`src/rtl/bary_pkg.sv`:
```
// rtl/bary_pkg.sv - shared widths, FSM states and pixel type for the barycentre tracker
package bary_pkg;

    localparam int COORD_W = 9;
    localparam int CNT_W   = 19;
    localparam int SUM_W   = 27;

    typedef enum logic [1:0] {
        ACCUM,
        DIV,
        PUBLISH
    } bary_state_t;

    typedef struct packed {
        logic [7:0] r;
        logic [7:0] g;
        logic [7:0] b;
    } pixel_t;

endpackage

```
`src/rtl/seq_divider.sv`:
```
// rtl/seq_divider.sv - restoring unsigned divider, one quotient bit per cycle, MSB first
// The first quotient bit is resolved in the start cycle, so done rises W cycles after start.
module seq_divider #(
    parameter int W   = 27,
    parameter int Q_W = W
) (
    input  logic           clk,
    input  logic           reset,
    input  logic           start,
    input  logic [W-1:0]   dividend,
    input  logic [W-1:0]   divisor,
    output logic           busy,
    output logic           done,
    output logic [Q_W-1:0] quotient
);

    localparam int IW = $clog2(W + 1);
    localparam logic [IW-1:0] LAST = IW'(W - 1);

    logic [W-1:0]  rem, dq, div_q;
    logic [IW-1:0] iter;

    logic [W-1:0] src_rem, src_dq, src_div;
    logic [W:0]   trial;
    logic         ge;
    logic [W-1:0] rem_nxt, dq_nxt;

    // dq holds the unconsumed dividend bits on the left and the quotient bits on the right
    always_comb begin
        src_rem = start ? '0 : rem;
        src_dq  = start ? dividend : dq;
        src_div = start ? divisor : div_q;
        trial   = {src_rem, src_dq[W-1]};
        ge      = trial >= {1'b0, src_div};
        rem_nxt = ge ? (trial[W-1:0] - src_div) : trial[W-1:0];
        dq_nxt  = {src_dq[W-2:0], ge};
    end

    always_ff @(posedge clk or posedge reset) begin
        if (reset) begin
            rem   <= '0;
            dq    <= '0;
            div_q <= '0;
            iter  <= '0;
            busy  <= 1'b0;
            done  <= 1'b0;
        end else begin
            done <= 1'b0;
            if (start) begin
                rem   <= rem_nxt;
                dq    <= dq_nxt;
                div_q <= divisor;
                iter  <= IW'(1);
                busy  <= 1'b1;
            end else if (busy) begin
                rem  <= rem_nxt;
                dq   <= dq_nxt;
                iter <= iter + IW'(1);
                if (iter == LAST) begin
                    busy <= 1'b0;
                    done <= 1'b1;
                end
            end
        end
    end

    assign quotient = dq[Q_W-1:0];

endmodule

```
`src/rtl/barycentre_tracker.sv`:
```
// rtl/barycentre_tracker.sv - per-frame centroid of lit pixels with a red cross overlay
// Accumulates lit-pixel sums, divides at the VGA_VS falling edge, publishes, and draws the cross.
module barycentre_tracker
    import bary_pkg::*;
#(
    parameter int THRESHOLD  = 128,
    parameter int MIN_PIXELS = 16,
    parameter int CROSS_HALF = 8
) (
    input  logic         VGA_CLK,
    input  logic         reset,
    input  logic         IMG,
    input  logic         VGA_VS,
    input  logic [8:0]   X_Cont,
    input  logic [8:0]   Y_Cont,
    input  logic [7:0]   r,
    input  logic [7:0]   g,
    input  logic [7:0]   b,
    output logic [7:0]   r_out,
    output logic [7:0]   g_out,
    output logic [7:0]   b_out,
    output logic         IMG_out,
    output logic [8:0]   bary_x,
    output logic [8:0]   bary_y,
    output logic         bary_valid,
    output logic         bary_done
);

    localparam logic [7:0]         THR     = THRESHOLD[7:0];
    localparam logic [CNT_W-1:0]   MIN_CNT = MIN_PIXELS[CNT_W-1:0];
    localparam logic [COORD_W-1:0] CH      = CROSS_HALF[COORD_W-1:0];

    bary_state_t state, state_nxt;

    logic             vs_q;
    logic             lit, frame_end, frame_take, enough;
    logic [CNT_W-1:0] cnt, cnt_nxt;
    logic [SUM_W-1:0] sum_x, sum_y, sum_x_nxt, sum_y_nxt, divisor;
    logic             div_start, pub_skip, pub_div, div_done;
    logic             x_busy, y_busy, x_done, y_done;
    logic [COORD_W-1:0] qx, qy;

    // Sums include the current pixel so the frame-end cycle's pixel is not lost
    always_comb begin
        lit        = IMG && (r >= THR);
        frame_end  = vs_q && !VGA_VS;
        frame_take = frame_end && (state == ACCUM);
        cnt_nxt    = cnt + {{(CNT_W-1){1'b0}}, lit};
        sum_x_nxt  = sum_x + (lit ? {{(SUM_W-COORD_W){1'b0}}, X_Cont} : '0);
        sum_y_nxt  = sum_y + (lit ? {{(SUM_W-COORD_W){1'b0}}, Y_Cont} : '0);
        enough     = cnt_nxt >= MIN_CNT;
        divisor    = {{(SUM_W-CNT_W){1'b0}}, cnt_nxt};
        div_done   = x_done && y_done && !x_busy && !y_busy;
    end

    always_ff @(posedge VGA_CLK or posedge reset) begin
        if (reset) begin
            vs_q  <= 1'b0;
            cnt   <= '0;
            sum_x <= '0;
            sum_y <= '0;
        end else begin
            vs_q <= VGA_VS;
            if (frame_take) begin
                cnt   <= '0;
                sum_x <= '0;
                sum_y <= '0;
            end else begin
                cnt   <= cnt_nxt;
                sum_x <= sum_x_nxt;
                sum_y <= sum_y_nxt;
            end
        end
    end

    always_ff @(posedge VGA_CLK or posedge reset) begin
        if (reset) state <= ACCUM;
        else       state <= state_nxt;
    end

    always_comb begin
        state_nxt = state;
        div_start = 1'b0;
        pub_skip  = 1'b0;
        pub_div   = 1'b0;
        case (state)
            ACCUM: begin
                if (frame_take) begin
                    if (enough) begin
                        div_start = 1'b1;
                        state_nxt = DIV;
                    end else begin
                        pub_skip  = 1'b1;
                        state_nxt = PUBLISH;
                    end
                end
            end
            DIV: begin
                if (div_done) begin
                    pub_div   = 1'b1;
                    state_nxt = PUBLISH;
                end
            end
            PUBLISH: state_nxt = ACCUM;
            default: state_nxt = ACCUM;
        endcase
    end

    seq_divider #(.W(SUM_W), .Q_W(COORD_W)) u_div_x (
        .clk      (VGA_CLK),
        .reset    (reset),
        .start    (div_start),
        .dividend (sum_x_nxt),
        .divisor  (divisor),
        .busy     (x_busy),
        .done     (x_done),
        .quotient (qx)
    );

    seq_divider #(.W(SUM_W), .Q_W(COORD_W)) u_div_y (
        .clk      (VGA_CLK),
        .reset    (reset),
        .start    (div_start),
        .dividend (sum_y_nxt),
        .divisor  (divisor),
        .busy     (y_busy),
        .done     (y_done),
        .quotient (qy)
    );

    // Result registers load on the edge entering PUBLISH, so they are valid while bary_done is high
    always_ff @(posedge VGA_CLK or posedge reset) begin
        if (reset) begin
            bary_x     <= '0;
            bary_y     <= '0;
            bary_valid <= 1'b0;
            bary_done  <= 1'b0;
        end else begin
            bary_done <= pub_skip || pub_div;
            if (pub_skip) begin
                bary_valid <= 1'b0;
            end else if (pub_div) begin
                bary_x     <= qx;
                bary_y     <= qy;
                bary_valid <= 1'b1;
            end
        end
    end

    logic [COORD_W-1:0] dx, dy;
    logic               on_cross;
    pixel_t             pix_nxt, pix_q;
    logic               img_q;

    always_comb begin
        dx       = (X_Cont >= bary_x) ? (X_Cont - bary_x) : (bary_x - X_Cont);
        dy       = (Y_Cont >= bary_y) ? (Y_Cont - bary_y) : (bary_y - Y_Cont);
        on_cross = bary_valid && (((Y_Cont == bary_y) && (dx <= CH)) ||
                                  ((X_Cont == bary_x) && (dy <= CH)));
        pix_nxt  = '0;
        if (IMG) begin
            if (on_cross) pix_nxt = '{r: 8'hFF, g: 8'h00, b: 8'h00};
            else          pix_nxt = '{r: r, g: g, b: b};
        end
    end

    always_ff @(posedge VGA_CLK or posedge reset) begin
        if (reset) begin
            pix_q <= '0;
            img_q <= 1'b0;
        end else begin
            pix_q <= pix_nxt;
            img_q <= IMG;
        end
    end

    assign r_out   = pix_q.r;
    assign g_out   = pix_q.g;
    assign b_out   = pix_q.b;
    assign IMG_out = img_q;

endmodule
```
`config.mk`:
```
export PLATFORM = asap7
export DESIGN_NAME = barycentre_tracker
export DESIGN_NICKNAME = d
export VERILOG_FILES = /design/src/rtl/bary_pkg.sv /design/src/rtl/seq_divider.sv /design/src/rtl/barycentre_tracker.sv
export SDC_FILE = /design/constraint.sdc
export NUM_CORES = 1
export LEC_CHECK = 0
export ABC_AREA = 1
export ABC_CLOCK_PERIOD_IN_PS = 1195
export BUFFER_PORTS_ARGS = -buffer_cell BUFx2_ASAP7_75t_R
export CAP_MARGIN = 10
export CORE_MARGIN = 2
export CORE_UTILIZATION = 57
export CORNER = TC
export CTS_CLUSTER_DIAMETER = 50
export DETAILED_ROUTE_END_ITERATION = 10
export HOLD_SLACK_MARGIN = 6.0
export PLACE_DENSITY_LB_ADDON = 0.3
export SKIP_LAST_GASP = 1
export SLEW_MARGIN = 10
export SYNTH_ARGS = -nofsm -noshare
export SYNTH_HDL_FRONTEND = slang
export SYNTH_SLANG_ARGS = --single-unit
```
`constraint.sdc`:
```
# times in ps, capacitances in fF
create_clock -name VGA_CLK -period 1195 [get_ports VGA_CLK]
set_input_delay 119.5 -clock VGA_CLK [delete_from_list [all_inputs] [get_ports VGA_CLK]]
set_output_delay 119.5 -clock VGA_CLK [all_outputs]
set_load 2 [all_outputs]
```
`asap7_excerpts/config.mk`:
```
# Some lines of asap7/config.mk
# A value set with ?= is a default, which the design's own settings replace.
export DONT_USE_CELLS          = *x1p*_ASAP7* *xp*_ASAP7*
export DONT_USE_CELLS          += SDF* ICG*
export MIN_ROUTING_LAYER       ?= M2
export MIN_CLK_ROUTING_LAYER   ?= M4
export MAX_ROUTING_LAYER       ?= M7
```
`asap7_excerpts/tech.lef`:
```
# Some lines of asap7/lef/asap7_tech_1x_201209.lef
LAYER M1
  TYPE ROUTING ;
  DIRECTION VERTICAL ;
  PITCH 0.036 ;
  WIDTH 0.018 ;
END M1
LAYER M2
  TYPE ROUTING ;
  DIRECTION HORIZONTAL ;
  WIDTH 0.018 ;
  PITCH 0.045 0.036 ;
END M2
LAYER M3
  TYPE ROUTING ;
  DIRECTION VERTICAL ;
  PITCH 0.036 ;
  WIDTH 0.018 ;
END M3
LAYER M4
  TYPE ROUTING ;
  DIRECTION HORIZONTAL ;
  PITCH 0.048 ;
  WIDTH 0.024 ;
END M4
LAYER M5
  TYPE ROUTING ;
  DIRECTION VERTICAL ;
  PITCH 0.048 ;
  WIDTH 0.024 ;
END M5
LAYER M6
  TYPE ROUTING ;
  DIRECTION HORIZONTAL ;
  PITCH 0.064 ;
  WIDTH 0.032 ;
END M6
LAYER M7
  TYPE ROUTING ;
  DIRECTION VERTICAL ;
  PITCH 0.064 ;
  WIDTH 0.032 ;
  TYPE ROUTING ;
  DIRECTION VERTICAL ;
END M7
# Some lines of asap7/lef/asap7sc7p5t_28_R_1x_220121a.lef
SITE asap7sc7p5t
  CLASS CORE ;
  SIZE 0.054 BY 0.270 ;
END asap7sc7p5t
```
`asap7_excerpts/setRC.tcl`:
```
# Some lines of asap7/setRC.tcl
# kohm/um and fF/um, for estimates until the routed wires are extracted.
set_layer_rc -layer M2 -resistance 4.62311E-02 -capacitance 1.84542E-01
set_layer_rc -layer M3 -resistance 3.63251E-02 -capacitance 1.53955E-01
set_layer_rc -layer M4 -resistance 2.03083E-02 -capacitance 1.89434E-01
set_layer_rc -layer M5 -resistance 1.93005E-02 -capacitance 1.71593E-01
set_layer_rc -layer M6 -resistance 1.18619E-02 -capacitance 1.76146E-01
set_layer_rc -layer M7 -resistance 1.25311E-02 -capacitance 1.47030E-01
set_wire_rc -signal -resistance 3.23151E-02 -capacitance 1.73323E-01
set_wire_rc -clock -resistance 5.13971E-02 -capacitance 1.44549E-01
```
`asap7_excerpts/cells.lib`:
```
/* Excerpt of the cell library that the flow read, with its values unchanged. Cells: for some kinds
   of gate, the type with the most instances after synthesis of run 1. Some cells of the worst setup
   path after synthesis of run 1 are included. Delay tables are given for some arcs of that path.
   All files have the units and conditions of the first. Other cells, attributes and tables are
   omitted. */
/* asap7/lib/NLDM/asap7sc7p5t_INVBUF_RVT_TT_nldm_220122.lib.gz */
library (asap7sc7p5t_INVBUF_RVT_TT_nldm_211120) {
  delay_model : table_lookup;
  capacitive_load_unit (1,ff);
  leakage_power_unit : "1pW";
  time_unit : "1ps";
  voltage_unit : "1V";
  input_threshold_pct_fall : 50;
  input_threshold_pct_rise : 50;
  nom_temperature : 25;
  nom_voltage : 0.7;
  output_threshold_pct_fall : 50;
  output_threshold_pct_rise : 50;
  slew_lower_threshold_pct_fall : 10;
  slew_lower_threshold_pct_rise : 10;
  slew_upper_threshold_pct_fall : 90;
  slew_upper_threshold_pct_rise : 90;
  operating_conditions (PVT_0P7V_25C) {
    process : 1;
    temperature : 25;
    voltage : 0.7;
  }
  lu_table_template (delay_template_7x7_x1) {
    variable_1 : input_net_transition;
    variable_2 : total_output_net_capacitance;
  }
  cell (BUFx6f_ASAP7_75t_R) {
    area : 0.1458;
    pin (Y) {
      direction : output;
      function : "A";
      timing () {
        related_pin : "A";
        timing_sense : positive_unate;
        timing_type : combinational;
        cell_rise (delay_template_7x7_x1) {
          index_1 ("5, 10, 20, 40, 80, 160, 320");
          index_2 ("2.88, 5.76, 11.52, 23.04, 46.08, 92.16, 184.32");
          values ( \
            "14.6889, 17.1104, 21.3629, 29.3102, 44.8283, 75.684, 137.297", \
            "16.4199, 18.8364, 23.095, 31.0416, 46.5694, 77.4367, 139.047", \
            "19.7255, 22.1322, 26.3731, 34.3126, 49.7557, 80.5637, 142.182", \
            "24.7103, 27.1907, 31.4782, 39.4574, 54.9336, 85.8037, 147.427", \
            "31.5073, 34.1041, 38.4662, 46.4557, 61.9693, 92.7839, 154.335", \
            "40.4254, 43.3018, 47.886, 55.9021, 71.342, 102.21, 164.215", \
            "51.7087, 55.0676, 60.1395, 68.4044, 83.7605, 114.497, 176.085" \
          );
        }
      }
    }
    pin (A) {
      direction : input;
      capacitance : 1.20287;
      rise_capacitance : 1.20169;
      fall_capacitance : 1.20287;
    }
  }
  cell (INVx1_ASAP7_75t_R) {
    area : 0.04374;
    leakage_power () {
      value : 51.1588;
    }
    pin (Y) {
      direction : output;
      function : "!A";
    }
    pin (A) {
      direction : input;
      capacitance : 0.619928;
      rise_capacitance : 0.619928;
      fall_capacitance : 0.619647;
    }
  }
}
/* asap7/lib/NLDM/asap7sc7p5t_OA_RVT_TT_nldm_211120.lib.gz */
library (asap7sc7p5t_OA_RVT_TT_nldm_211120) {
  lu_table_template (delay_template_7x7_x1) {
    variable_1 : input_net_transition;
    variable_2 : total_output_net_capacitance;
  }
  cell (OAI21x1_ASAP7_75t_R) {
    area : 0.11664;
    pin (Y) {
      direction : output;
      function : "(!A1 * !A2) + (!B)";
      timing () {
        related_pin : "A1";
        timing_sense : negative_unate;
        timing_type : combinational;
        cell_fall (delay_template_7x7_x1) {
          index_1 ("5, 10, 20, 40, 80, 160, 320");
          index_2 ("0.72, 1.44, 2.88, 5.76, 11.52, 23.04, 46.08");
          values ( \
            "7.64595, 9.78613, 13.9435, 22.1568, 38.5133, 71.1851, 136.515", \
            "8.78214, 10.9496, 15.1471, 23.3949, 39.765, 72.4456, 137.773", \
            "10.4612, 12.9974, 17.48, 25.8351, 42.2298, 74.9463, 140.161", \
            "12.9795, 16.0822, 21.3603, 30.4874, 47.0291, 79.747, 144.937", \
            "16.2554, 20.3794, 27.0943, 38.0057, 56.4349, 89.3578, 154.443", \
            "20.0422, 25.7636, 34.7543, 49.0812, 71.4362, 107.899, 173.718", \
            "24.0582, 31.8729, 44.2144, 63.6931, 92.9993, 138.167, 212.049" \
          );
        }
      }
    }
    pin (A1) {
      direction : input;
      capacitance : 1.1124;
      rise_capacitance : 1.1124;
      fall_capacitance : 1.09705;
    }
    pin (A2) {
      direction : input;
      capacitance : 0.952497;
      rise_capacitance : 0.952497;
      fall_capacitance : 0.952422;
    }
    pin (B) {
      direction : input;
      capacitance : 1.25069;
      rise_capacitance : 1.24855;
      fall_capacitance : 1.25069;
    }
  }
}
/* asap7/lib/NLDM/asap7sc7p5t_SEQ_RVT_TT_nldm_220123.lib */
library (asap7sc7p5t_SEQ_RVT_TT_nldm_220123) {
  cell (DFFASRHQNx1_ASAP7_75t_R) {
    area : 0.37908;
    leakage_power () {
      value : 288.555;
    }
    pin (QN) {
      direction : output;
      function : "IQN";
    }
    pin (CLK) {
      direction : input;
      capacitance : 0.462899;
      rise_capacitance : 0.462899;
      fall_capacitance : 0.461096;
    }
    pin (D) {
      direction : input;
      capacitance : 0.561679;
      rise_capacitance : 0.561679;
      fall_capacitance : 0.558755;
    }
    pin (RESETN) {
      direction : input;
      capacitance : 0.73979;
      rise_capacitance : 0.73979;
      fall_capacitance : 0.737324;
    }
    pin (SETN) {
      direction : input;
      capacitance : 1.07945;
      rise_capacitance : 1.07724;
      fall_capacitance : 1.07945;
    }
    ff (IQN,IQNN) {
      clear : "!SETN";
      clocked_on : "CLK";
      next_state : "!D";
      preset : "!RESETN";
    }
  }
}
/* asap7/lib/NLDM/asap7sc7p5t_SIMPLE_RVT_TT_nldm_211120.lib.gz */
library (asap7sc7p5t_SIMPLE_RVT_TT_nldm_211120) {
  cell (NAND2x1_ASAP7_75t_R) {
    area : 0.08748;
    leakage_power () {
      value : 91.2355;
    }
    pin (Y) {
      direction : output;
      function : "(!A) + (!B)";
    }
    pin (A) {
      direction : input;
      capacitance : 0.990183;
      rise_capacitance : 0.990183;
      fall_capacitance : 0.953971;
    }
    pin (B) {
      direction : input;
      capacitance : 0.990331;
      rise_capacitance : 0.988843;
      fall_capacitance : 0.990331;
    }
  }
  cell (NOR2x1_ASAP7_75t_R) {
    area : 0.08748;
    leakage_power () {
      value : 82.0628;
    }
    pin (Y) {
      direction : output;
      function : "(!A * !B)";
    }
    pin (A) {
      direction : input;
      capacitance : 1.00136;
      rise_capacitance : 0.963743;
      fall_capacitance : 1.00136;
    }
    pin (B) {
      direction : input;
      capacitance : 1.01718;
      rise_capacitance : 1.01718;
      fall_capacitance : 1.01471;
    }
  }
}
```
After elaboration in Yosys (flattened, before gate mapping) --
Index checks and enable logic that the tools add are counted.
Word-level totals: register bits 297, bits in latches 0, bits in writable memories 0, memory bits (read-only) 0, bits of input ports 46, output and inout port bits 45, logic and storage cells 127, memories kept 0
Cells by class: $add $sub $neg 11, multipliers 0, div/mod/pow operators 0, $lt $le $gt $ge 8, equality and inequality tests 7, shift operators 0, multiplexer cells 55, bitwise logic cells 1, reductions and logical operators 20
Operators with widths (count):
- 27-bit two-way mux | 18
- 28-bit by 27-bit >= comparator with 1-bit output | 2
- 27-bit by 9-bit adder with 27-bit output | 2
- 27-bit subtractor | 2
- 24-bit two-way mux | 2
- 9-bit two-way mux | 4
- 9-bit subtractor | 4
- 1-bit two-way mux | 22
- 5-bit two-way mux | 4
- 19-bit by 1-bit adder with 19-bit output | 1
- 19-bit by 5-bit >= comparator with 1-bit output (second input constant) | 1
- 19-bit two-way mux | 1
- 9-bit == test | 2
- 9-bit >= comparator | 2
- 9-bit by 4-bit <= comparator with 1-bit output (second input constant) | 2
- 5-bit by 1-bit adder with 5-bit output (second input constant) | 2
- 5-bit == test (second input constant) | 2
- 1-bit logical AND | 9
- 8-bit >= comparator (second input constant) | 1
- 2-bit two-way mux | 3
- 2-bit nonzero test | 3
- 2-bit != test (second input constant) | 2
- 2-bit one-hot mux with 2 select lines | 1
- 2-bit AND reduction | 2
- 5 further kinds | 8

Longest topological paths before layout --
Gate-level depths: netlist of run 1.
depth after elaboration 12, gate-level depth with buffers 28, gate-level depth less buffers 24

Hierarchy --
From an unflattened synthesis of run 1, not the netlist that was laid out.
Second synthesis, totals: cell total of the unflattened synthesis 2865, area total of the unflattened synthesis 356.160 um2
By module, submodules not included:
- seq_divider | times used 2, cells each 871, area an instance 108.373 um2, sequential area each 33.359 um2
- barycentre_tracker | times used 1, cells each 1123, area an instance 139.414 um2, sequential area each 45.869 um2

Least setup slack after synthesis of run 1 --
No wires, ideal clock.
path kind input to register, start input port IMG, end register u_div_x.rem[17], library setup time 26.5 ps, arrival 716.8 ps, required time 1168.5 ps, slack 451.7 ps, stages on the path 27, path buffers 4, cells stage by stage BUFx6f NAND2x2 BUFx2 BUFx2 OR3x1 FAx1 NOR2x1 INVx1 OAI21x1 AOI21x1 NAND2x1 AOI21x1 OAI21x1 OAI21x1 NAND2x1 NAND2x1 NAND2x1 NAND2x1 AOI21x1 OAI21x1 INVx1 NOR2x1 OAI21x1 NAND2x2 BUFx3 AOI22x1 OAI21x1
On the way: cells in the longest elaborated chain, start to end 11, elaborated cells between the ends (all ways) 17, those cells by class add/sub (3); order compare (2); mux (10); reduce/logical (2)
RTL lines:
- from (decl) | RTL line barycentre_tracker.sv:12 | input logic IMG,
- 1-bit logical AND (*) | RTL line barycentre_tracker.sv:45 | lit = IMG && (r >= THR);
- 19-bit by 1-bit adder with 19-bit output | RTL line barycentre_tracker.sv:48 | cnt_nxt = cnt + {{(CNT_W-1){1'b0}}, lit};
- 19-bit by 5-bit >= comparator with 1-bit output | RTL line barycentre_tracker.sv:51 | enough = cnt_nxt >= MIN_CNT;
- 1-bit two-way mux | RTL line barycentre_tracker.sv:89 | if (enough) begin
- 1-bit two-way mux | RTL line barycentre_tracker.sv:88 | if (frame_take) begin
- 1-bit two-way mux | RTL line barycentre_tracker.sv:86 | case (state)
- 27-bit two-way mux, on equally long branches
- 27-bit subtractor or 28-bit by 27-bit >= comparator with 1-bit output (tied branches) | RTL line seq_divider.sv:35, seq_divider.sv:34
- 27-bit two-way mux | RTL line seq_divider.sv:35 | rem_nxt = ge ? (trial[W-1:0] - src_div) : trial[W-1:0];
- 27-bit two-way mux | RTL line seq_divider.sv:55 | end else if (busy) begin
- 27-bit two-way mux | RTL line seq_divider.sv:49 | if (start) begin
- to (signal assigned) | RTL line seq_divider.sv:50 | rem <= rem_nxt;
- to (signal assigned) | RTL line seq_divider.sv:56 | rem <= rem_nxt;
- to (decl) | RTL line seq_divider.sv:20 | logic [W-1:0] rem, dq, div_q;
Mark *: on every way between the ends. The rest lies on a longest branch, timed or not. The select of a mux whose other input is x is not followed. A chain may end at the register's enable or synchronous reset.

Final worst setup path of run 1 --
start register cnt[3], end register u_div_y.rem[14]
On the way: cells in the longest elaborated chain, start to end 10, elaborated cells between the ends (all ways) 14, those cells by class add/sub (2); order compare (2); mux (9); reduce/logical (1)
RTL lines:
- from (decl) | RTL line barycentre_tracker.sv:37 | logic [CNT_W-1:0] cnt, cnt_nxt;
- from (signal assigned) | RTL line barycentre_tracker.sv:69 | cnt <= cnt_nxt;
- 19-bit by 1-bit adder with 19-bit output (*) | RTL line barycentre_tracker.sv:48
- 19-bit by 5-bit >= comparator with 1-bit output | RTL line barycentre_tracker.sv:51
- 1-bit two-way mux | RTL line barycentre_tracker.sv:89
- 1-bit two-way mux | RTL line barycentre_tracker.sv:88
- 1-bit two-way mux | RTL line barycentre_tracker.sv:86
- 27-bit two-way mux, on equally long branches
- 27-bit subtractor or 28-bit by 27-bit >= comparator with 1-bit output (tied branches) | RTL line seq_divider.sv:35, seq_divider.sv:34
- 27-bit two-way mux | RTL line seq_divider.sv:35
- 27-bit two-way mux | RTL line seq_divider.sv:55
- 27-bit two-way mux | RTL line seq_divider.sv:49
- to (signal assigned) | RTL line seq_divider.sv:50
- to (signal assigned) | RTL line seq_divider.sv:56
- to (decl) | RTL line seq_divider.sv:20
Marked as above.

Cells and area after synthesis of run 1, for the excerpt's cell types --
Cells by type:
- INVx1 | count 523, area 22.876 um2
- NOR2x1 | count 413, area 36.129 um2
- NAND2x1 | count 368, area 32.193 um2
- DFFASRHQNx1 | count 297, area 112.587 um2
- OAI21x1 | count 226, area 26.361 um2
- BUFx6f | count 12, area 1.750 um2
- types not in the excerpt (36) | count 1052, area 119.585 um2
- total | count 2891, area 351.480 um2

Cell delays on the worst setup path before layout of run 1 --
No wires, ideal clock.
Launch: path kind input to register, input arrival 119.5 ps
Arcs:
- BUFx6f | arc A to Y, edges rise to rise, input transition 0.0 ps, fanout 5, load capacitance 4.96 fF, cell delay 14.7 ps
- NAND2x2 | arc B to Y, edges rise to fall, input transition 11.6 ps, fanout 3, load capacitance 3.89 fF, cell delay 12.4 ps
- BUFx2 | arc A to Y, edges fall to fall, input transition 16.2 ps, fanout 10, load capacitance 6.19 fF, cell delay 31.4 ps
- BUFx2 | arc A to Y, edges fall to fall, input transition 25.1 ps, fanout 10, load capacitance 7.64 fF, cell delay 36.9 ps
- OR3x1 | arc A to Y, edges fall to fall, input transition 30.0 ps, fanout 2, load capacitance 2.48 fF, cell delay 40.3 ps
- FAx1 | arc CI to CON, edges fall to rise, input transition 23.8 ps, fanout 3, load capacitance 2.94 fF, cell delay 42.1 ps
- NOR2x1 | arc A to Y, edges rise to fall, input transition 70.9 ps, fanout 2, load capacitance 1.75 fF, cell delay 29.4 ps
- INVx1 | arc A to Y, edges fall to rise, input transition 30.6 ps, fanout 1, load capacitance 1.25 fF, cell delay 17.0 ps
- OAI21x1 | arc B to Y, edges rise to fall, input transition 19.3 ps, fanout 1, load capacitance 1.11 fF, cell delay 13.6 ps
- AOI21x1 | arc A1 to Y, edges fall to rise, input transition 16.0 ps, fanout 1, load capacitance 0.99 fF, cell delay 13.5 ps
- NAND2x1 | arc A to Y, edges rise to fall, input transition 18.9 ps, fanout 2, load capacitance 1.95 fF, cell delay 14.5 ps
- AOI21x1 | arc A2 to Y, edges fall to rise, input transition 16.7 ps, fanout 2, load capacitance 1.97 fF, cell delay 18.4 ps
- [3 not listed]
- NAND2x1 | arc B to Y, edges fall to rise, input transition 18.6 ps, fanout 1, load capacitance 0.99 fF, cell delay 14.1 ps
- NAND2x1 | arc B to Y, edges rise to fall, input transition 18.5 ps, fanout 3, load capacitance 2.87 fF, cell delay 17.2 ps
- NAND2x1 | arc B to Y, edges fall to rise, input transition 22.5 ps, fanout 4, load capacitance 3.38 fF, cell delay 25.6 ps
- AOI21x1 | arc A2 to Y, edges rise to fall, input transition 36.9 ps, fanout 4, load capacitance 4.30 fF, cell delay 25.5 ps
- OAI21x1 | arc A1 to Y, edges fall to rise, input transition 34.8 ps, fanout 4, load capacitance 3.71 fF, cell delay 31.9 ps
- INVx1 | arc A to Y, edges rise to fall, input transition 43.2 ps, fanout 1, load capacitance 1.00 fF, cell delay 15.4 ps
- NOR2x1 | arc A to Y, edges fall to rise, input transition 16.9 ps, fanout 1, load capacitance 1.11 fF, cell delay 14.4 ps
- OAI21x1 | arc A1 to Y, edges rise to fall, input transition 16.2 ps, fanout 5, load capacitance 4.23 fF, cell delay 20.5 ps
- NAND2x2 | arc B to Y, edges fall to rise, input transition 32.1 ps, fanout 3, load capacitance 3.97 fF, cell delay 23.0 ps
- BUFx3 | arc A to Y, edges rise to rise, input transition 29.0 ps, fanout 10, load capacitance 10.49 fF, cell delay 35.8 ps
- AOI22x1 | arc A1 to Y, edges rise to fall, input transition 34.8 ps, fanout 1, load capacitance 1.10 fF, cell delay 14.4 ps
- OAI21x1 | arc A1 to Y, edges fall to rise, input transition 27.8 ps, fanout 1, load capacitance 0.56 fF, cell delay 16.0 ps
End of the path: arrival 716.8 ps, required time 1168.5 ps, slack 451.7 ps

==> results of run 1 <==
-- worst register-to-register path, stage by stage (launching register included) --
cell and delay [ps]:
DFFASRHQNx1 98, NOR2x1 37, NAND2x1 38, NOR2x1 41
NAND3x1 33, XNOR2x2 48, OAI21x1 13, NOR3x1 24
AOI21x1 24, BUFx6f 59, NOR2x2 88, NAND2x1 28
INVx1 26, AOI21x1 25, INVx1 22, AO21x1 37
NAND2x1 31, AOI21x1 19, NOR2x2 85, NOR2x1 47
OAI22x1 20
-- metrics by stage --
stage               hold slack, ps  worst slack (ps)  std cells  utilization
finish                        37.3               324       3421        0.621
global route                  30.2               299       3421        0.621
CTS                           31.2               343       3421        0.621
detailed placement            58.5               260       3388        0.609
global placement              58.0               284       3388        0.609
floorplan                     55.8               253       3187            -
-- layout make-up --
class                   instances  area share
repair buffers                107      0.0221
clock inverters                11     0.00332
multi-input cells            1976       0.550
well taps                     182      0.0141
flip-flops and latches        297       0.298
clock buffers                  22      0.0163
tie cells                     297      0.0344
inverters                     529      0.0618
-- worst paths after layout --
| path | from | endpoint | slack (ps) | depth (start not counted) |
|---|---|---|---|---|
| setup / recovery | cnt[3]$_DFF_PP0_ | u_div_y.rem[14]$_DFFE_PP0P_ | 324 | 20 |
| hold / removal | VGA_VS | vs_q$_DFF_PP0_ | 37 | 1 |
| setup reg to reg | cnt[3]$_DFF_PP0_ | u_div_y.rem[14]$_DFFE_PP0P_ | 324 | 20 |
| hold reg to reg | u_div_y.rem[2]$_DFFE_PP0P_ | u_div_y.rem[2]$_DFFE_PP0P_ | 58 | 1 |
| max in group asynchronous | reset | u_div_y.rem[21]$_DFFE_PP0P_ | 861 | 4 |
| min in group asynchronous | reset | sum_x[13]$_DFF_PP0_ | 40 | 2 |
-- registers in the layout, indices dropped and copies added, names as in the netlist, 2 cells and up --
name,count
sum_x,27
sum_y,27
u_div_x.div_q,27
u_div_x.dq,27
u_div_x.rem,27
u_div_y.div_q,27
u_div_y.dq,27
u_div_y.rem,27
cnt,19
bary_x,9
bary_y,9
b_out,8
g_out,8
r_out,8
u_div_x.iter,5
u_div_y.iter,5
state,2
-- power by group --
group	leakage (nW)	switching (mW)	internal (mW)
clock	10.9	0.111	0.113
sequential	47.6	0.0759	0.387
combinational	193	0.891	0.544
total	251	1.08	1.04
-- cell usage after synthesis, types with 4 or more instances --
master and instances:
BUFx6f 12, AOI22x1 9, XNOR2x2 27, OAI21x1 226, DFFASRHQNx1 297, AO22x1 11, BUFx4f 10, BUFx2 57
AOI21x1 195, AND4x1 8, FAx1 4, XOR2x2 86, AO32x1 6, AO221x1 33, NAND2x1 368, OA21x2 56
BUFx3 7, AO21x1 139, AND2x2 122, NOR2x2 25, OA211x2 5, AND3x1 87, INVx2 5, OR3x1 35
NAND3x1 31, OAI22x1 16, INVx1 523, NOR3x1 32, NOR2x1 413, NAND2x2 23
-- cell families (layout without fill, tap and decap cells) --
kind of cell               count (synthesis)  in the layout  synth area share
and+or+nand+nor                         1161           1161             0.313
AOI/OAI and AO/OA                        698            698             0.223
buffers and inverters                    617            669            0.0895
DFF                                      297            297             0.320
xor gates and xnor gates                 113            113            0.0516
adders and majority gates                  4              4           0.00232
other                                      1            297          0.000124
-- metal layers --
metal	part of all wire	GRT usage	up-vias
M7	0	0	-
M6	0	0	0
M5	0.016	0.0125	0
M4	0.11	0.0131	99
M3	0.51	0.214	1469
M2	0.37	0.248	13828
M1	-	-	9479
==> key figures, run 1 <==
Status
  • Status: finished clean

STA
  • RSZ-0062 raised after global routing: false
  • Final hold violation count: 0
  • Peak Freq: 1.15 GHz
  • Setup TNS: 0 ps
  • Worst Tran Pin Value: 265 ps
  • Fin. max-slew vios: 0
  • Setup-failing EPs final: 0
  • Max Clock Skew: 10.1 ps
  • Clock period minus worst slack: 871 ps
  • Final period util: 0.729
  • Relative slew margins: 0.173

Die
  • Die height: 28.8 um
  • Core Area: 608 um2
  • Chip width: 28.8 um
  • Site Rows: 91
  • Starting Density: 0.578
  • DIE AREA: 831 um2
  • I/O pin cnt: 91

Power
  • Leak: 251 nW
  • Power Dens Cells: 5620 nW/um2
  • Peak VDD IR: 2130 uV
  • Final Power: 2.12 mW

Synth
  • Primary FF master, synth: DFFASRHQNx1
  • Post-Synthesis Cells: 2,891
  • Synth unique cells: 42
  • Seq cells post-synth: 297
  • Count of yosys warnings during synthesis: 1
  • Synth top area cells: DFFASRHQNx1, NOR2x1, NAND2x1
  • FFs w/ async S/R, synth: 1.00
  • Biggest area consumer among synthesized cells: DFFASRHQNx1
  • Synth top area share: 0.320
  • Area of the mapped netlist: 351 um2
  • Sequential area share after synthesis: 0.320
  • Synthesized area per cell: 0.122 um2

Cells and area
  • Most common cell after layout, fill and taps aside: INVx1
  • Share of layout cells above drive strength 1: 0.155
  • Area delta synth->final: 7.35%
  • Layout net count: 3,277
  • Commonest cells after routing, fill and taps aside: INVx1, NOR2x1, NAND2x1, DFFASRHQNx1, TIEHIx1
  • Register area: 113 um2
  • Fin area: 377 um2
  • Fill cells: 3,150
  • Antenna cell count: 0
  • Multi-input gate area: 207 um2

GRT
  • Largest net degree at the start of global routing: 99
  • Vias in the first global route: 22,802
  • Grt ovf: 0
  • All-Layer GR Usage: 0.101
  • Global-route wire length before repair: 11,400 um

Critical path
  • WP data arrival: 930 ps
  • CP Max Fanout: 73
  • Slowest-stage cell, CP: DFFASRHQNx1
  • Crit-path leading delay family: simple AND/OR/NAND/NOR gates
  • Critical path capture point type: register
  • Setup CP Type: reg2reg
  • CP required: 1254 ps
  • CP max stage delay: 98 ps
  • Bufs and invs on worst path: 3
  • Cell breakdown of the critical path: NOR2x1 -> NAND2x1 -> NOR2x1 -> NAND3x1 -> XNOR2x2 -> OAI21x1 -> NOR3x1 -> AOI21x1 -> BUFx6f -> NOR2x2 -> NAND2x1 -> INVx1 -> AOI21x1 -> INVx1 -> AO21x1 -> NAND2x1 -> AOI21x1 -> NOR2x2 -> NOR2x1 -> OAI22x1
  • Startpoint Class: register

Drt
  • Routed len/inst: 2.07 um
  • DRT M2 WL: 2620 um
  • Pre-antenna DRT Iters: 4
  • M3 wire length: 3580 um
  • M4 Routed Length: 772 um
  • DRC: 0
  • Antenna Nets Post-Route: 0
  • Final wirelength: 7090 um
  • Via density: 7.27
  • 1st-iter DRT viols: 582
  • Routed via count: 24,875

Clocking
  • TritonCTS buffer count: 19
  • CTS root buf: BUFx8
  • # Post-CTS Setup Buffers: 0
  • CTS tree: built
  • H-tree depth: 1
  • Sink Count: 297
  • CTS resizes: 0
  • Worst-path clk slew: 16 ps
  • Post-CTS Hold Buffers: 0
  • CTS Buffer Depth: 3
  • Clk Latency, worst-skew pair: 92 ps

Placement
  • Port bufs: 90
  • GPL Wtd Cong: 0.646
  • Post-DP HPWL: 5370 um
  • Post-place instance area: 370 um2

Flow run
  • Max-cap violations: 0

Hold path
  • Worst Hold Class: in2reg
Note: power is estimated with default switching activity, not from simulation.
==> inputs of run 2 (changes only) <==
--- a/config.mk
+++ b/config.mk
@@ -6,7 +6,7 @@
 export NUM_CORES = 1
 export LEC_CHECK = 0
 export ABC_AREA = 1
-export ABC_CLOCK_PERIOD_IN_PS = 1195
+export ABC_CLOCK_PERIOD_IN_PS = 750
 export BUFFER_PORTS_ARGS = -buffer_cell BUFx2_ASAP7_75t_R
 export CAP_MARGIN = 10
 export CORE_MARGIN = 2
==> constraint.sdc (replaced) <==
# times in ps, capacitances in fF
create_clock -name VGA_CLK -period 750 [get_ports VGA_CLK]
set_input_delay 75 -clock VGA_CLK [delete_from_list [all_inputs] [get_ports VGA_CLK]]
set_output_delay 75 -clock VGA_CLK [all_outputs]
set_load 2 [all_outputs]
==> run 2 against run 1 <==
  * The run now ends with negative setup slack unresolved
  * Non-clock buffer count grew 105
  * Sequential share of layout area shrank 0.90 points
  * Fmax grew 16%
  * First-iteration DRC count shrank 31%
  * Critical path depth grew 3
  * Die area is the same
  * Global-route usage is essentially flat
  * Core utilization grew 1.9 points
  * Setup slack lost 320 ps
  * Sequential power grew 58%
  * Design area grew 3.1%
  * Sequential cell count is the same
  * Largest cell class unchanged
  * Largest power group unchanged
  * Highest routed layer unchanged
==> key figures, run 2 (synthesis gave the netlist of run 1 again) <==
Die
  • I/O pin cnt: 91 (unchanged)
  • Core Area: 608 um2 (unchanged)
  • DIE AREA: 831 um2 (unchanged)
  • Die height: 28.8 um (unchanged)
  • Starting Density: 0.578 (unchanged)
  • Chip width: 28.8 um (unchanged)
  • Site Rows: 91 (unchanged)

Power
  • Logic gate share of total power: 0.684 (+0.008)
  • Power Dens Cells: 8860 nW/um2 (+58%)
  • Net Sw Power: 1.74 mW (+61%)
  • Peak VDD IR: 3100 uV (+45%)
  • Clock power frac: 0.104 (-0.002)
  • P_int: 1.71 mW (+64%)
  • Final Power: 3.45 mW (+62%)
  • Net Sw Frac: 0.505 (-0.00351)
  • Leak: 272 nW (+8.1%)
  • Sequential Power Share: 0.212 (-0.006)

Flow run
  • Max-cap violations: 0 (unchanged)

Critical path
  • CP Max Fanout: 52 (-29%)
  • CP required: 809 ps (-445 ps)
  • FF-to-FF path depth: 23 (+15%)
  • Bufs and invs on worst path: 4 (+1)
  • CP max stage delay: 82 ps (-16 ps)
  • Critical path capture point type: register
  • WP data arrival: 810 ps (-120 ps)
  • R2R Setup Slk: -0.9 ps (-325 ps)
  • Setup CP Type: reg2reg
  • Critical Path Stages: 23 (+15%)
  • Startpoint Class: register
  • Crit-path leading delay family: simple AND/OR/NAND/NOR gates
  • Slowest-stage cell, CP: DFFASRHQNx1
  • Worst r2r dst: u_div_y.rem[12]$_DFFE_PP0P_
  • Critical Path Sink: u_div_y.rem[12]$_DFFE_PP0P_
  • Worst Setup SP: cnt[6]$_DFF_PP0_
  • Cell breakdown of the critical path: BUFx3 -> NOR2x1 -> NAND2x1 -> NOR2x1 -> NAND3x1 -> XNOR2x2 -> OAI21x1 -> NOR2x2 -> INVx1 -> OAI21x1 -> BUFx24 -> NAND2x1 -> NAND2x2 -> XOR2x2 -> NAND2x1 -> NOR2x1 -> NAND2x1 -> NAND2x1 -> AOI21x1 -> NAND2x2 -> BUFx3 -> OAI21x1 -> OAI22x1
  • Cell mode on critical path: NAND2x1
  • FF-to-FF Start: cnt[6]$_DFF_PP0_

STA
  • Relative slew margins: 0.261 (+0.0885)
  • Clock period minus worst slack: 751 ps (-120 ps)
  • Slack of the critical path: -0.927 ps (-325 ps)
  • Worst Tran Pin Value: 236 ps (-28.3 ps)
  • Final period util: 1.00 (+0.272)
  • Peak Freq: 1.33 GHz (+16%)
  • Fin. max-slew vios: 0 (unchanged)
  • Max Clock Skew: 10.2 ps (+0.0376 ps)
  • Setup-failing EPs final: 1 (+1)
  • RSZ-0062 raised after global routing: true
  • Final hold violation count: 0 (unchanged)

GRT
  • Global-route wire length before repair: 11,400 um (+0.54%)
  • Grt ovf: 0 (unchanged)
  • All-Layer GR Usage: 0.101 (+0.000244)
  • Vias in the first global route: 23,160 (+1.6%)
  • Largest net degree at the start of global routing: 134 (+35%)

Cells and area
  • Fill cells: 3,219 (+2.2%)
  • Share of layout cells above drive strength 1: 0.185 (+0.0304)
  • Area delta synth->final: 10.7%
  • Antenna cell count: 0 (unchanged)
  • Most common cell after layout, fill and taps aside: INVx1
  • Layout net count: 3,382 (+3.2%)
  • Final Non-Filler Cells: 3,526 (+3.1%)
  • Register area: 113 um2 (unchanged)
  • Multi-input gate area: 208 um2 (+0.41%)
  • Commonest cells after routing, fill and taps aside: INVx1, NOR2x1, NAND2x1, DFFASRHQNx1, TIEHIx1

Clocking
  • Worst-path clk slew: 18 ps (+2 ps)
  • CTS tree: built
  • Sink Count: 297 (unchanged)
  • Clk Latency, worst-skew pair: 92 ps (about the same)
  • CTS Buffer Depth: 3 (unchanged)
  • H-tree depth: 1 (unchanged)
  • CTS root buf: BUFx8
  • TritonCTS buffer count: 18 (-1)

Drt
  • DRT M2 WL: 2650 um (+0.92%)
  • Pre-antenna DRT Iters: 4 (unchanged)
  • M3 wire length: 3730 um (+4.2%)
  • Routed len/inst: 2.05 um (-0.96%)
  • Routed via count: 25,241 (+1.5%)
  • Final wirelength: 7230 um (+2.1%)
  • Via density: 7.16 (-1.6%)
  • M4 Routed Length: 767 um (-0.65%)
  • Antenna Nets Post-Route: 0 (unchanged)
  • 1st-iter DRT viols: 400 (-31%)
  • DRC: 0 (unchanged)

Hold path
  • Worst Hold Class: in2async

Status
  • Status: complete, but fails checks
  • Violated checks: negative setup slack

Placement
  • Port bufs: 90 (unchanged)
  • Post-DP HPWL: 5500 um (+2.5%)
  • Pre-CTS WS: -13.6 ps (-274 ps)
  • GPL Wtd Cong: 0.627 (-2.8%)
  • Post-Place Cells: 3,421 (+0.97%)
==> run 2: changes by cell type in the layout (fill, tap and decap cells not counted), moves of 4 or more <==
cell / delta
BUFx3: +64
BUFx2: +27
INVx4: -4
NAND2x1: -9
BUFx6f: +7
NAND2x2: +10
==> run 2: area by class of cell <==
type,count,share of cell area
Clock buffer,24,0.0162
Inverter,529,0.0602
Tap cell,182,0.0136
Sequential cell,297,0.289
Clock inverter,8,0.00435
Multi-Input combinational cell,1977,0.535
Tie cell,297,0.0334
Timing Repair Buffer,212,0.0476
==> run 2: worst min path at each step <==
stage,slack (ps),from,endpoint
floorplan,56,u_div_y.rem[2]$_DFFE_PP0P_,u_div_y.rem[2]$_DFFE_PP0P_
global placement,58,u_div_y.rem[2]$_DFFE_PP0P_,u_div_y.rem[2]$_DFFE_PP0P_
detailed placement,59,u_div_y.rem[2]$_DFFE_PP0P_,u_div_y.rem[2]$_DFFE_PP0P_
CTS,6,b[5],b_out[5]$_DFF_PP0_
global route,7,b[5],b_out[5]$_DFF_PP0_
finish,11,reset,sum_x[8]$_DFF_PP0_
==> run 2: worst register-to-register path: cells and delay by family, from the launching register on <==
family	cells	stage delay, ps
simple gates	12	336
xor+xnor	2	87
buf+inv	4	125
compound gates	5	90
flops	1	82
==> run 2: routing by layer <==
metal | part of all wire | global-route usage | vias to the layer above
M1 | - | - | 9691
M2 | 0.37 | 0.246 | 14046
M3 | 0.52 | 0.218 | 1429
M4 | 0.11 | 0.0133 | 75
M5 | 0.012 | 0.0106 | 0
M6 | 0 | 0 | 0
M7 | 0 | 0 | -
==> run 2: metrics by stage <==
step                 util  TNS (ps)  hold slack [ps]  cell area, um2
floorplan               -         0             55.8             364
global placement    0.615    -0.851             58.3             374
detailed placement  0.615      -101             58.9             374
CTS                 0.631         0             6.46             384
global route        0.640     -53.3             7.30             389
finish              0.640    -0.927             11.4             389
==> run 2: power by group through the flow <==
| stage | clock network, mW | logic (mW) | registers, mW |
|---|---|---|---|
| after floorplan | 0 | 2.08 | 0.724 |
| after global placement | 0 | 2.28 | 0.738 |
| after detailed placement | 0 | 2.30 | 0.741 |
| after CTS | 0.363 | 2.31 | 0.733 |
| after global routing | 0.377 | 2.47 | 0.740 |
| final | 0.359 | 2.36 | 0.732 |
==> run 2: repair_timing <==
item	4_1_cts	5_1_grt
endpoints found under the setup margin	0	48
gates resized for setup	0	23
hold buffers	25	0
setup buffers	0	43
endpoints found under the hold margin	24	0
